<file path="src/rtl/cache_miss_ctrl_pkg.sv">
// Shared field widths, metadata layout, FSM encoding and debug view for the
// cache miss controller.
package cache_miss_ctrl_pkg;

  localparam int ADDR_W   = 16;
  localparam int TAG_W    = 6;
  localparam int SET_W    = 6;
  localparam int OFF_W    = 4;
  localparam int NUM_SETS = 1 << SET_W;
  localparam int META_W   = 8;
  localparam int DATA_W   = 16;
  localparam int CNT_W    = 3;

  typedef enum logic [1:0] {
    ST_IDLE    = 2'd0,
    ST_FILL    = 2'd1,
    ST_META_WR = 2'd2
  } state_e;

  // Metadata byte: tag [7:2], LRU [1] (1 = least recently used), valid [0].
  typedef struct packed {
    logic [TAG_W-1:0] tag;
    logic             lru;
    logic             valid;
  } meta_t;

  typedef struct packed {
    state_e            state;
    logic              victim;
    logic [CNT_W-1:0]  issue_cnt;
    logic [CNT_W-1:0]  recv_cnt;
    logic              fill_overrun;
    logic [ADDR_W-1:0] miss_addr;
  } dbg_t;

  // Empty ways are filled first, then the way flagged least recent.
  function automatic logic pick_victim(input meta_t m0, input meta_t m1);
    if (!m0.valid)   return 1'b0;
    else if (!m1.valid) return 1'b1;
    else if (m0.lru) return 1'b0;
    else if (m1.lru) return 1'b1;
    else             return 1'b0;
  endfunction

  function automatic logic [META_W-1:0] mru_meta(input logic [TAG_W-1:0] tag);
    return {tag, 2'b11};
  endfunction

endpackage

</file>
<file path="src/rtl/cache_miss_ctrl_fill_counter.sv">
// Small word counter with synchronous clear and count enable; used to track
// issued reads and received words during a block fill.
module fill_counter
  import cache_miss_ctrl_pkg::*;
#(
  parameter int W = CNT_W
) (
  input  logic         clk,
  input  logic         rst,
  input  logic         clr,
  input  logic         en,
  output logic [W-1:0] cnt
);

  logic [W-1:0] cnt_q;
  logic [W-1:0] cnt_d;

  always_comb begin
    cnt_d = cnt_q;
    if (clr)     cnt_d = '0;
    else if (en) cnt_d = cnt_q + 1'b1;
  end

  always_ff @(posedge clk) begin
    if (rst) cnt_q <= '0;
    else     cnt_q <= cnt_d;
  end

  assign cnt = cnt_q;

endmodule

</file>
<file path="src/rtl/cache_miss_ctrl.sv">
// Two-way cache miss controller: hit detection and MRU update, block fill from
// memory into the chosen victim way, and the closing metadata write.
module cache_miss_ctrl
  import cache_miss_ctrl_pkg::*;
#(
  parameter int MEM_LAT   = 4,
  parameter int BLK_WORDS = 8
) (
  input  logic                clk,
  input  logic                rst,
  input  logic                req_valid,
  input  logic [ADDR_W-1:0]   req_addr,
  input  logic [META_W-1:0]   meta0,
  input  logic [META_W-1:0]   meta1,
  output logic                hit,
  output logic                hit_way,
  output logic                stall,
  output logic [NUM_SETS-1:0] set_en,
  output logic                meta_wr0,
  output logic                meta_wr1,
  output logic [META_W-1:0]   meta_din,
  output logic                mem_rd,
  output logic [ADDR_W-1:0]   mem_addr,
  input  logic                mem_vld,
  input  logic [DATA_W-1:0]   mem_data,
  output logic                dwr_en,
  output logic                dwr_way,
  output logic [CNT_W-1:0]    dwr_off,
  output logic [DATA_W-1:0]   dwr_data,
  output dbg_t                dbg
);

  localparam logic [CNT_W-1:0] LAST_WORD    = CNT_W'(BLK_WORDS - 1);
  localparam logic [7:0]       FILL_CYC_MAX = 8'(BLK_WORDS + MEM_LAT - 1);

  state_e            state_q, state_d;
  logic              victim_q, victim_d;
  logic [ADDR_W-1:0] miss_addr_q, miss_addr_d;
  logic              mem_rd_q, mem_rd_d;
  logic [7:0]        fill_cyc_q, fill_cyc_d;
  logic              overrun_q, overrun_d;

  logic [CNT_W-1:0]  issue_cnt;
  logic [CNT_W-1:0]  recv_cnt;
  logic              cnt_clr;
  logic              issue_en;
  logic              recv_en;

  meta_t             m0, m1;
  logic [TAG_W-1:0]  req_tag;
  logic [SET_W-1:0]  req_set;
  logic [TAG_W-1:0]  miss_tag;
  logic [SET_W-1:0]  miss_set;
  logic              hit0, hit1;
  logic              in_idle, in_fill, in_meta;
  logic              miss_start;
  logic              idle_hit;
  logic              last_rx;

  assign m0       = meta0;
  assign m1       = meta1;
  assign req_tag  = req_addr[ADDR_W-1 -: TAG_W];
  assign req_set  = req_addr[OFF_W +: SET_W];
  assign miss_tag = miss_addr_q[ADDR_W-1 -: TAG_W];
  assign miss_set = miss_addr_q[OFF_W +: SET_W];

  // Way0 takes priority when both ways claim the tag.
  assign hit0    = m0.valid & (m0.tag == req_tag);
  assign hit1    = m1.valid & (m1.tag == req_tag);
  assign hit     = req_valid & (hit0 | hit1);
  assign hit_way = ~hit0 & hit1;

  assign in_idle    = (state_q == ST_IDLE);
  assign in_fill    = (state_q == ST_FILL);
  assign in_meta    = (state_q == ST_META_WR);
  assign miss_start = in_idle & req_valid & ~hit;
  assign idle_hit   = in_idle & hit;
  assign last_rx    = in_fill & mem_vld & (recv_cnt == LAST_WORD);

  // Counters hold at the last word so they never wrap inside one fill.
  assign cnt_clr  = miss_start;
  assign issue_en = in_fill & mem_rd_q & (issue_cnt != LAST_WORD);
  assign recv_en  = in_fill & mem_vld & (recv_cnt != LAST_WORD);

  fill_counter #(.W(CNT_W)) u_issue_cnt (
    .clk (clk),
    .rst (rst),
    .clr (cnt_clr),
    .en  (issue_en),
    .cnt (issue_cnt)
  );

  fill_counter #(.W(CNT_W)) u_recv_cnt (
    .clk (clk),
    .rst (rst),
    .clr (cnt_clr),
    .en  (recv_en),
    .cnt (recv_cnt)
  );

  always_comb begin
    state_d     = state_q;
    victim_d    = victim_q;
    miss_addr_d = miss_addr_q;
    mem_rd_d    = mem_rd_q;
    fill_cyc_d  = fill_cyc_q;
    overrun_d   = overrun_q;
    case (state_q)
      ST_IDLE: begin
        if (miss_start) begin
          state_d     = ST_FILL;
          victim_d    = pick_victim(m0, m1);
          miss_addr_d = req_addr;
          mem_rd_d    = 1'b1;
          fill_cyc_d  = '0;
          overrun_d   = 1'b0;
        end
      end
      ST_FILL: begin
        mem_rd_d = mem_rd_q & (issue_cnt != LAST_WORD);
        if (fill_cyc_q != '1) fill_cyc_d = fill_cyc_q + 1'b1;
        // Sticky flag: memory took longer than its nominal latency.
        if (fill_cyc_q == FILL_CYC_MAX) overrun_d = 1'b1;
        if (last_rx) begin
          state_d  = ST_META_WR;
          mem_rd_d = 1'b0;
        end
      end
      ST_META_WR: begin
        state_d = ST_IDLE;
      end
      default: begin
        state_d  = ST_IDLE;
        mem_rd_d = 1'b0;
      end
    endcase
  end

  always_ff @(posedge clk) begin
    if (rst) begin
      state_q     <= ST_IDLE;
      victim_q    <= 1'b0;
      miss_addr_q <= '0;
      mem_rd_q    <= 1'b0;
      fill_cyc_q  <= '0;
      overrun_q   <= 1'b0;
    end else begin
      state_q     <= state_d;
      victim_q    <= victim_d;
      miss_addr_q <= miss_addr_d;
      mem_rd_q    <= mem_rd_d;
      fill_cyc_q  <= fill_cyc_d;
      overrun_q   <= overrun_d;
    end
  end

  always_comb begin
    set_en = '0;
    if (!rst) set_en[req_set] = 1'b1;
  end

  // Strobes are held low while reset is asserted, whatever the state.
  assign stall    = ~rst & (miss_start | in_fill | in_meta);
  assign meta_wr0 = ~rst & ((idle_hit & ~hit_way) | (in_meta & ~victim_q));
  assign meta_wr1 = ~rst & ((idle_hit &  hit_way) | (in_meta &  victim_q));

  always_comb begin
    meta_din = '0;
    if (!rst) begin
      if (in_meta)       meta_din = mru_meta(miss_tag);
      else if (idle_hit) meta_din = mru_meta(req_tag);
    end
  end

  assign mem_rd   = ~rst & mem_rd_q;
  assign mem_addr = mem_rd ? {miss_tag, miss_set, issue_cnt, 1'b0} : '0;

  assign dwr_en   = ~rst & in_fill & mem_vld;
  assign dwr_way  = victim_q;
  assign dwr_off  = recv_cnt;
  assign dwr_data = dwr_en ? mem_data : '0;

  always_comb begin
    dbg              = '0;
    dbg.state        = state_q;
    dbg.victim       = victim_q;
    dbg.issue_cnt    = issue_cnt;
    dbg.recv_cnt     = recv_cnt;
    dbg.fill_overrun = overrun_q;
    dbg.miss_addr    = miss_addr_q;
  end

endmodule

</file>
<file path="config.mk">
export PLATFORM = asap7
export DESIGN_NAME = cache_miss_ctrl
export DESIGN_NICKNAME = d
export VERILOG_FILES = /design/src/rtl/cache_miss_ctrl_pkg.sv /design/src/rtl/cache_miss_ctrl_fill_counter.sv /design/src/rtl/cache_miss_ctrl.sv
export SDC_FILE = /design/constraint.sdc
export NUM_CORES = 1
export LEC_CHECK = 0
export ABC_CLOCK_PERIOD_IN_PS = 720
export BUFFER_PORTS_ARGS = -buffer_cell BUFx4_ASAP7_75t_R
export CAP_MARGIN = 10
export CORE_UTILIZATION = 48
export CORNER = TC
export CTS_CLUSTER_SIZE = 40
export DETAILED_ROUTE_END_ITERATION = 8
export GPL_TIMING_DRIVEN = 0
export HOLD_SLACK_MARGIN = 6.0
export PLACE_DENSITY = 0.87
export SYNTH_ARGS = -nofsm -noshare
export SYNTH_HDL_FRONTEND = slang
export SYNTH_SLANG_ARGS = --single-unit
</file>
<file path="constraint.sdc">
# times in ps, capacitances in fF
create_clock -name clk -period 720 [get_ports clk]
set_input_delay 144 -clock clk [delete_from_list [all_inputs] [get_ports clk]]
set_output_delay 144 -clock clk [all_outputs]
set_load 5 [all_outputs]
</file>
==> results.yml, run 1 <==
clock_network:
  cts-buffers-inserted: 5
  clock-root-buffer: "BUFx2_ASAP7_75t_R"
  cts_hold_repair.buffers: 0
  clk_pin_slew_ps: 37
  cts_resized: 0
  sinks_on_the_clock_net: 35
  clk_latency_worst_skew_pair_ps: 54
  clk_path_buf_depth: 2
  post-cts-setup-buffers: 0
  tritoncts_clock_tree: "built"
  number_of_levels_in_the_clock_h_tree: 2
place:
  dp_cells: 598
  place.detailed.hpwl_um: 989
  dpl-instance-area_um2: 59.7
  buffer_ports.inserted: 190
  place_worst_setup_slack_ps: 176
  place.gp.congestion: 0.582
critical_path:
  crit_required_ps: 576
  rr_endpoint: "fill_cyc_q[5]"
  setup.worst_path.end_class: "output port"
  critPathMaxFanout: 8
  path_class: "input pin to output port"
  worstPathArrival_ps: 404
  worst-r2r-cell-count: 7
  critical_path.startpoint: "req_addr[11]"
  setup_slack_of_the_worst_register_to_register_path_ps: 423
  r2r_start: "fill_cyc_q[0]"
  critical_path.startpoint_type: "input pin"
  worst_setup_path_endpoint: "meta_din[3]"
drt:
  antenna_violating_nets_post_route: 0
  routed_wire_length_per_instance_um: 1.94
  m3_wirelength_um: 531
  top_sig_layer: "M5"
  drc: 0
  detailroute.wirelength.m4_um: 186
  drt_pass1_iterations: 4
  detail_route.wirelength.m2_um: 365
  dr_total_vias: 3893
  wl_mm: 1.18
  vias_per_inst: 6.42
  drtIter0Drc: 108
timing:
  rsz_0062_raised_after_global_routing: "false"
  worst_clock_skew_ps: 4.59
  hold_slack_ps: 61.8
  relative_slew_slack: 0.756
  finalHoldViolCount: 0
  worst_slew_pin_slew_ps: 78.2
  fmax_ghz: 1.82
  timing.final.max_slew_violations: 0
  fin_ws_ps: 172
  min_period_over_period: 0.761
  fin_tns_setup_ps: 0
  finalSetupViolCount: 0
  finalWorstPathRequiredPeriod_ps: 548
global_route:
  maximum_number_of_pins_on_one_net_before_global_route_repair: 13
  overflow: 0
  grt_usage: 0.117
  grt_pass1_vias: 3800
  grt_pass1_wl_mm: 1.84
logic_synthesis:
  post_synthesis_compound_gate_area_fraction: 0.166
  netlist-cell-type-count: 30
  synth_fp_nets: 396
  yosysSeqAreaShare: 0.266
  synth_adder_area_share: 0
  synth.top_cells.by_count: "97 x AND2x2_ASAP7_75t_R, 42 x INVx1_ASAP7_75t_R, 35 x DFFHQNx1_ASAP7_75t_R"
  netlist_area_um2: 38.4
  synth_comb_area_leader: "simple AND/OR/NAND/NOR gates"
  synthesis.instances: 344
  ys_ff_latch: 35
  area_leader_netlist: "DFFHQNx1_ASAP7_75t_R"
  synth_warnings: 1
  synth_top_flop_cell: "DFFHQNx1_ASAP7_75t_R"
  synth.top_cells.by_area: "DFFHQNx1_ASAP7_75t_R 27%, AND2x2_ASAP7_75t_R 22%, AO22x2_ASAP7_75t_R 6.1%"
  synthMostInstantiatedCell: "AND2x2_ASAP7_75t_R"
  synth_xor_area_frac: 0.0383
  synth_simple_gate_area_share: 0.429
  synth-async-reset-ratio: 0
  synth_largest_type_area_fraction: 0.266
  syn_area_per_cell_um2: 0.112
floorplan:
  die_w_um: 10.9
  row_count: 32
  start_util: 0.499
  floorplan.die.height_um: 10.9
  core_um2: 77.0
  num_io_pins: 193
  die_area_um2: 120
final_layout:
  finalNetCount: 593
  layout-area-overhead-vs-synth_pct: 57.3
  layout-drive-gt1-share: 0.657
  post-route-cell-area_um2: 60.4
  insertedDiodeCount: 0
  final_cell_count_no_fill: 606
  final.fill_count: 404
power:
  vdd_ir_drop_max_v: 0.000835
  leakagePower_nw: 76.5
  power_per_cell_area_nw_per_um2: 2520
worst_hold_path:
  hold_path_class: "flip-flop to flip-flop"
flow_run:
  max_cap_viols: 0
outcome:
  run_status: "completed"
-- layout by cell type, fill, tap and decap left out, types with 5 or more instances in the layout --
master,count
AND2x2_ASAP7_75t_R,97
OR3x1_ASAP7_75t_R,12
AND3x1_ASAP7_75t_R,23
OA211x2_ASAP7_75t_R,5
XNOR2x2_ASAP7_75t_R,7
BUFx4_ASAP7_75t_R,190
NOR2x1_ASAP7_75t_R,12
AO21x1_ASAP7_75t_R,11
BUFx2_ASAP7_75t_R,22
OAI21x1_ASAP7_75t_R,7
NAND2x1_ASAP7_75t_R,11
OR4x1_ASAP7_75t_R,5
INVx1_ASAP7_75t_R,42
DFFHQNx1_ASAP7_75t_R,35
AO22x2_ASAP7_75t_R,16
AND4x1_ASAP7_75t_R,16
-- worst min-delay path by stage --
| stage | cells past startpoint | startpoint | end | slack, ps |
|---|---|---|---|---|
| 3_3_place_gp | 2 | miss_addr_q[0] | miss_addr_q[0] | 63 |
| 4_1_cts | 2 | miss_addr_q[1] | miss_addr_q[1] | 62 |
| 3_5_place_dp | 2 | miss_addr_q[1] | miss_addr_q[1] | 63 |
| 2_1_floorplan | 2 | overrun_q | overrun_q | 62 |
| 6_report | 2 | miss_addr_q[1] | miss_addr_q[1] | 62 |
| 5_1_grt | 2 | miss_addr_q[0] | miss_addr_q[0] | 65 |
-- logic make-up after synthesis --
| kind of cell | Yosys count |
|---|---|
| buffers and inverters | 65 |
| flip-flops | 35 |
| XOR/XNOR | 9 |
| AO/OA/AOI/OAI | 53 |
| other | 1 |
| AND/OR/NAND/NOR | 181 |
-- layout make-up --
class	count	area (um^2)	area share
Tie cell	1	0.0437	0.000724
Sequential cell	35	10.2	0.169
Buffer	22	1.94	0.0321
Timing Repair Buffer	190	19.4	0.321
Clock inverter	2	0.175	0.00290
Multi-Input combinational cell	243	24.3	0.403
Tap cell	64	1.87	0.0309
Inverter	43	1.90	0.0314
Clock buffer	6	0.569	0.00941
-- per-layer routing --
metal  vias to the layer above  track usage
M1                        1519            -
M4                         118       0.0801
M5                           0       0.0573
M7                           -            0
M6                           0            0
M2                        1911        0.220
M3                         345        0.220
-- flip-flops by register name, indices dropped and copies added, names as in the netlist --
signal           flops
dwr_way              1
fill_cyc_q           8
mem_rd_q             1
miss_addr_q         16
overrun_q            1
state_q              2
u_issue_cnt.cnt      3
u_recv_cnt.cnt       3
-- report_power, final --
| group | internal (mW) | leakage (nW) | total [mW] | switching [mW] |
|---|---|---|---|---|
| logic | 0.0249 | 67.8 | 0.0526 | 0.0276 |
| clock network | 0.0144 | 0.853 | 0.0362 | 0.0219 |
| registers | 0.0612 | 7.77 | 0.0633 | 0.00206 |
-- worst max-delay path: stages --
cell and delay, ps:
BUFx4_ASAP7_75t_R 25, XNOR2x2_ASAP7_75t_R 30, AND4x1_ASAP7_75t_R 38, AND2x2_ASAP7_75t_R 24
AO21x1_ASAP7_75t_R 18, BUFx6f_ASAP7_75t_R 22, AND3x1_ASAP7_75t_R 45, AO21x1_ASAP7_75t_R 27
BUFx4_ASAP7_75t_R 29
-- stage by stage --
step                 util  power, mW
finish              0.785      0.152
global route        0.785      0.156
detailed placement  0.775      0.118
floorplan               -     0.0978
global placement    0.775      0.118
CTS                 0.785      0.152
Power figures use the tool's default switching activity.
==> run 2, diff against run 1 <==
--- a/config.mk
+++ b/config.mk
@@ -5,16 +5,17 @@
 export SDC_FILE = /design/constraint.sdc
 export NUM_CORES = 1
 export LEC_CHECK = 0
-export ABC_CLOCK_PERIOD_IN_PS = 720
+export ABC_AREA = 1
+export ABC_CLOCK_PERIOD_IN_PS = 510
 export BUFFER_PORTS_ARGS = -buffer_cell BUFx4_ASAP7_75t_R
 export CAP_MARGIN = 10
-export CORE_UTILIZATION = 48
+export CORE_UTILIZATION = 47
 export CORNER = TC
 export CTS_CLUSTER_SIZE = 40
 export DETAILED_ROUTE_END_ITERATION = 8
 export GPL_TIMING_DRIVEN = 0
 export HOLD_SLACK_MARGIN = 6.0
-export PLACE_DENSITY = 0.87
+export PLACE_DENSITY = 0.83
 export SYNTH_ARGS = -nofsm -noshare
 export SYNTH_HDL_FRONTEND = slang
 export SYNTH_SLANG_ARGS = --single-unit
==> constraint.sdc (replaced) <==
# times in ps, capacitances in fF
create_clock -name clk -period 510 [get_ports clk]
set_input_delay 102 -clock clk [delete_from_list [all_inputs] [get_ports clk]]
set_output_delay 102 -clock clk [all_outputs]
set_load 5 [all_outputs]
==> run 2 against run 1 <==
Against the previous run:
- global-route usage shrank 1.1 points
- clock-buffer cell count grew 2
- clock skew grew 1.5 ps
- synthesized area grew 15%
- hold slack lost 11 ps
- synthesized cell count grew 15%
- sequential power grew 43%
- combinational power grew 61%
- core utilization shrank 5.3 points
- wire length grew 3.1%
- first-iteration DRC count shrank 58%
- setup slack lost 120 ps
==> results.yml, run 2 <==
final_layout:
  finalNetCount: 646
  util_after_layout: 0.732
  mostFrequentLayoutCells: "191 x BUFx4_ASAP7_75t_R, 85 x NOR2x1_ASAP7_75t_R, 44 x INVx1_ASAP7_75t_R"
  largest_register: "miss_addr_q"
  layout-area-overhead-vs-synth_pct: 51.1
  most_common_library_cell_in_the_layout_ignoring_fill_and_taps: "BUFx4_ASAP7_75t_R"
  insertedDiodeCount: 0
  layout-drive-gt1-share: 0.509
  layout_top_registers: "miss_addr_q: 16 flops, fill_cyc_q: 8 flops"
  largest_register_ffs: 16
  post-route-cell-area_um2: 66.9
logic_synthesis:
  synth_top_flop_cell: "DFFHQNx1_ASAP7_75t_R"
  synth.top_cells.by_count: "85 x NOR2x1_ASAP7_75t_R, 44 x INVx1_ASAP7_75t_R, 38 x AND2x2_ASAP7_75t_R"
  ys_ff_latch: 35
  synthMostInstantiatedCell: "NOR2x1_ASAP7_75t_R"
  area_leader_netlist: "DFFHQNx1_ASAP7_75t_R"
  syn_area_per_cell_um2: 0.112
  synth_largest_type_area_fraction: 0.230
  synth_fp_nets: 448
  netlist-cell-type-count: 31
  synth_warnings: 1
  yosysSeqAreaShare: 0.230
  netlist_area_um2: 44.3
  synth-async-reset-ratio: 0
  synth.top_cells.by_area: "DFFHQNx1_ASAP7_75t_R 23%, NOR2x1_ASAP7_75t_R 17%, AND2x2_ASAP7_75t_R 7.5%"
  synthesis.instances: 396
timing:
  timing.final.max_slew_violations: 0
  relative_slew_slack: 0.713
  fmax_ghz: 2.19
  worst_clock_skew_ps: 6.11
  finalSetupViolCount: 0
  hold_slack_ps: 51.0
  worst_slew_pin_slew_ps: 92.0
  rsz_0062_raised_after_global_routing: "false"
  min_period_over_period: 0.895
  finalWorstPathRequiredPeriod_ps: 456
  fin_tns_setup_ps: 0
  fin_ws_ps: 53.6
  finalHoldViolCount: 0
global_route:
  grt_usage: 0.106
  overflow: 0
  grt_pass1_wl_mm: 1.88
  grt_pass1_vias: 3808
  maximum_number_of_pins_on_one_net_before_global_route_repair: 12
place:
  dpl-instance-area_um2: 65.8
  place.detailed.hpwl_mm: 1.05
  place.gp.congestion: 0.581
  place_worst_setup_slack_ps: 54.7
  buffer_ports.inserted: 191
power:
  vdd_ir_drop_max_v: 0.00180
  power_per_cell_area_nw_per_um2: 3640
  leakagePower_nw: 74.9
clock_network:
  clk_pin_slew_ps: 36
  cts-buffers-inserted: 5
  clock-root-buffer: "BUFx2_ASAP7_75t_R"
  cts_hold_repair.buffers: 0
  cts_resized: 0
  tritoncts_clock_tree: "built"
  sinks_on_the_clock_net: 35
  clk_path_buf_depth: 2
  clk_latency_worst_skew_pair_ps: 54
  number_of_levels_in_the_clock_h_tree: 2
  post-cts-setup-buffers: 0
flow_run:
  max_cap_viols: 0
drt:
  routed_wire_length_per_instance_um: 1.82
  top_sig_layer: "M5"
  m3_wirelength_um: 531
  drc: 0
  detailroute.wirelength.m4_um: 165
  antenna_violating_nets_post_route: 0
  drt_pass1_iterations: 4
  vias_per_inst: 6.04
  wl_mm: 1.21
  detail_route.wirelength.m2_um: 449
  drtIter0Drc: 45
  dr_total_vias: 4019
critical_path:
  setup.worst_path.end_class: "output port"
  path_class: "input pin to output port"
  worstPathArrival_ps: 354
  crit_required_ps: 408
  critical_path.startpoint: "req_addr[10]"
  critPathMaxFanout: 7
  r2r_start: "fill_cyc_q[0]"
  critical_path.startpoint_type: "input pin"
floorplan:
  die_w_um: 11.7
  num_io_pins: 193
  die_area_um2: 137
  row_count: 35
  floorplan.die.height_um: 11.7
  core_um2: 91.3
  start_util: 0.485
outcome:
  run_status: "completed"
worst_hold_path:
  hold_path_class: "flip-flop to flip-flop"
  hp-start: "overrun_q"
-- run 2: area by class of cell --
type,instances,area [um^2]
buffer,35,2.92
tie,1,0.0437
fill,567,24.5
clock buffer,8,1.08
tap,70,2.04
multi-input combinational,278,29.0
inverter,47,2.10
sequential,35,10.2
timing repair buffer,191,19.5
-- run 2: kinds of logic (layout without fill, tap and decap cells) --
group	Yosys count	in the layout	synth area share
flip-flops	35	35	0.230
buffers and inverters	82	281	0.113
AND/OR/NAND/NOR	201	201	0.431
XOR/XNOR	17	17	0.0616
other	1	1	0.000988
AO/OA/AOI/OAI	60	60	0.162
-- run 2: metrics by stage --
stage | power [mW] | cells
2_1_floorplan | 0.148 | 396
4_1_cts | 0.244 | 665
6_report | 0.244 | 665
5_1_grt | 0.250 | 665
3_5_place_dp | 0.179 | 657
3_3_place_gp | 0.178 | 657
-- run 2: worst max-delay path, cell delays in order --
cell,delay (ps)
BUFx4_ASAP7_75t_R,25
XNOR2x2_ASAP7_75t_R,37
NAND2x1_ASAP7_75t_R,18
NOR2x2_ASAP7_75t_R,17
NAND2x2_ASAP7_75t_R,19
AND2x2_ASAP7_75t_R,29
NOR2x2_ASAP7_75t_R,23
OA21x2_ASAP7_75t_R,32
BUFx2_ASAP7_75t_R,20
BUFx4_ASAP7_75t_R,30
-- run 2: path summary, 6_finish.rpt --
path | end | slack [ps] | depth (start not counted)
setup / recovery | meta_din[1] | 54 | 10
hold / removal | overrun_q | 51 | 1
setup reg to reg | fill_cyc_q[7] | 227 | 8
hold reg to reg | overrun_q | 51 | 1
-- run 2: routing by layer --
layer,up-vias,track usage
M6,0,0
M4,83,0.0576
M3,295,0.201
M5,0,0.0344
M2,2025,0.228
M1,1616,-
M7,-,0
-- run 2: where the power goes --
group	internal [mW]	switching [mW]	total (mW)
logic	0.0365	0.0482	0.0847
registers	0.0864	0.00385	0.0903
clock network	0.0395	0.0292	0.0686
total	0.162	0.0812	0.244
==> run 3, diff against run 2 <==
--- a/config.mk
+++ b/config.mk
@@ -9,13 +9,14 @@
 export ABC_CLOCK_PERIOD_IN_PS = 510
 export BUFFER_PORTS_ARGS = -buffer_cell BUFx4_ASAP7_75t_R
 export CAP_MARGIN = 10
-export CORE_UTILIZATION = 47
+export CORE_UTILIZATION = 48
 export CORNER = TC
+export CTS_BUF_LIST = BUFx4_ASAP7_75t_R
 export CTS_CLUSTER_SIZE = 40
 export DETAILED_ROUTE_END_ITERATION = 8
 export GPL_TIMING_DRIVEN = 0
 export HOLD_SLACK_MARGIN = 6.0
-export PLACE_DENSITY = 0.83
+export PLACE_DENSITY = 0.84
 export SYNTH_ARGS = -nofsm -noshare
 export SYNTH_HDL_FRONTEND = slang
 export SYNTH_SLANG_ARGS = --single-unit
==> constraint.sdc (replaced) <==
# times in ps, capacitances in fF
create_clock -name clk -period 510 [get_ports clk]
set_input_delay 102 -clock clk [delete_from_list [all_inputs] [get_ports clk]]
set_output_delay 102 -clock clk [all_outputs]
set_load 10 [all_outputs]
==> run 3 against run 2 <==
Against the previous run:
- cell count down 0.15%
- die area down 1.7%
- clock power down 34%
==> results.yml, run 3 (same netlist as run 2, synthesis figures left out) <==
outcome:
  run_status: "completed"
global_route:
  grt_pass1_wl_mm: 1.88
  grt_usage: 0.107
  overflow: 0
  maximum_number_of_pins_on_one_net_before_global_route_repair: 11
  grt_pass1_vias: 3818
final_layout:
  util_after_layout: 0.736
  mostFrequentLayoutCells: "196 x BUFx4_ASAP7_75t_R, 85 x NOR2x1_ASAP7_75t_R, 44 x INVx1_ASAP7_75t_R"
  layout-area-overhead-vs-synth_pct: 50.1
  layout-drive-gt1-share: 0.508
  final.fill_count: 549
  layout_top_registers: "miss_addr_q: 16 flops, fill_cyc_q: 8 flops"
  insertedDiodeCount: 0
  seq_cell_area_um2: 10.2
  finalNetCount: 646
  largest_register: "miss_addr_q"
  most_common_library_cell_in_the_layout_ignoring_fill_and_taps: "BUFx4_ASAP7_75t_R"
  largest_register_ffs: 16
  footprint_of_the_multi_input_gates_um2: 29.0
  final_cell_count_no_fill: 664
drt:
  drc: 0
  drtIter0Drc: 62
  vias_per_inst: 5.92
  dr_total_vias: 3931
  routed_wire_length_per_instance_um: 1.80
  antenna_violating_nets_post_route: 0
  wl_mm: 1.20
  drt_pass1_iterations: 4
clock_network:
  clock-root-buffer: "BUFx4_ASAP7_75t_R"
  cts-buffers-inserted: 5
  cts_hold_repair.buffers: 0
  number_of_levels_in_the_clock_h_tree: 2
  clk_path_buf_depth: 2
  post-cts-setup-buffers: 0
  cts_resized: 0
  clk_latency_worst_skew_pair_ps: 55
  tritoncts_clock_tree: "built"
  clk_pin_slew_ps: 21
  sinks_on_the_clock_net: 35
timing:
  timing.final.max_slew_violations: 0
  fmax_ghz: 2.16
  worst_slew_pin_slew_ps: 90.4
  min_period_over_period: 0.906
  rsz_0062_raised_after_global_routing: "false"
  worst_clock_skew_ps: 3.35
  fin_tns_setup_ps: 0
  finalWorstPathRequiredPeriod_ps: 462
  finalHoldViolCount: 0
  finalSetupViolCount: 0
  relative_slew_slack: 0.717
power:
  vdd_ir_drop_max_v: 0.00156
  sum_of_internal_switching_and_leakage_power_mw: 0.235
  leakagePower_nw: 74.2
  power_per_cell_area_nw_per_um2: 3540
place:
  buffer_ports.inserted: 191
  dp_cells: 657
  place.gp.congestion: 0.585
  place.detailed.hpwl_mm: 1.05
critical_path:
  setup_slack_of_the_worst_register_to_register_path_ps: 231
  setup.worst_path.end_class: "output port"
  critical_path.startpoint_type: "input pin"
  crit_required_ps: 408
  critPathMaxFanout: 7
  path_class: "input pin to output port"
  worstPathArrival_ps: 360
floorplan:
  die_w_um: 11.6
  start_util: 0.490
  num_io_pins: 193
  row_count: 35
  floorplan.die.height_um: 11.6
  core_um2: 90.3
  die_area_um2: 135
worst_hold_path:
  hold_path_class: "flip-flop to flip-flop"
flow_run:
  max_cap_viols: 0
==> run 3: cell count changes in the layout (fill, tap and decap cells not counted) <==
cell / before / now
BUFx4_ASAP7_75t_R: 191 / 196
BUFx2_ASAP7_75t_R: 36 / 30
BUFx10_ASAP7_75t_R: 1 / 0
INVx2_ASAP7_75t_R: 3 / 5
BUFx24_ASAP7_75t_R: 1 / 0
==> run 3: stage by stage <==
stage                     hold slack [ps]  setup slack, ps  cell area [um^2]
final                                51.9             48.0              66.4
after global placement               51.3             49.6              65.8
after floorplan                      49.5             76.8              44.3
after detailed placement             52.7             48.3              65.8
after CTS                            52.8             48.2              66.4
after global routing                 54.1             40.5              66.4
==> run 3: critical path, stage by stage <==
cell and delay (ps):
BUFx4_ASAP7_75t_R 25, XNOR2x2_ASAP7_75t_R 37, NAND2x1_ASAP7_75t_R 17, NOR2x2_ASAP7_75t_R 18
NAND2x2_ASAP7_75t_R 19, AND2x2_ASAP7_75t_R 29, NOR2x2_ASAP7_75t_R 23, OA21x2_ASAP7_75t_R 32
BUFx2_ASAP7_75t_R 20, BUFx4_ASAP7_75t_R 34
==> run 3: cell type report <==
class                           count  share of cell area
Clock buffer                        5             0.00768
Timing Repair Buffer              191               0.293
Tie cell                            1            0.000658
Inverter                           47              0.0316
Multi-Input combinational cell    278               0.437
Buffer                             35              0.0439
Tap cell                           70              0.0307
Sequential cell                    35               0.154
Clock inverter                      2             0.00176
==> run 3: final timing paths <==
check                  endpoint           from  cells after the start
setup / recovery    meta_din[1]   req_addr[15]                     10
hold reg to reg       overrun_q      overrun_q                      1
hold / removal        overrun_q      overrun_q                      1
setup reg to reg  fill_cyc_q[7]  fill_cyc_q[0]                      8
==> run 3: where the power goes <==
| group | switching [mW] | total (mW) | internal [mW] |
|---|---|---|---|
| registers | 0.00384 | 0.0906 | 0.0867 |
| logic | 0.0623 | 0.0991 | 0.0368 |
| clock network | 0.0268 | 0.0456 | 0.0188 |
| total | 0.0930 | 0.235 | 0.142 |
==> run 3: metal layers <==
metal | wire length [um] | vias up | track usage
M1 | - | 1615 | -
M2 | 424 | 1951 | 0.226
M3 | 537 | 280 | 0.207
M4 | 174 | 85 | 0.0565
M5 | 60 | 0 | 0.0355
M6 | 0 | 0 | 0
M7 | 0 | - | 0
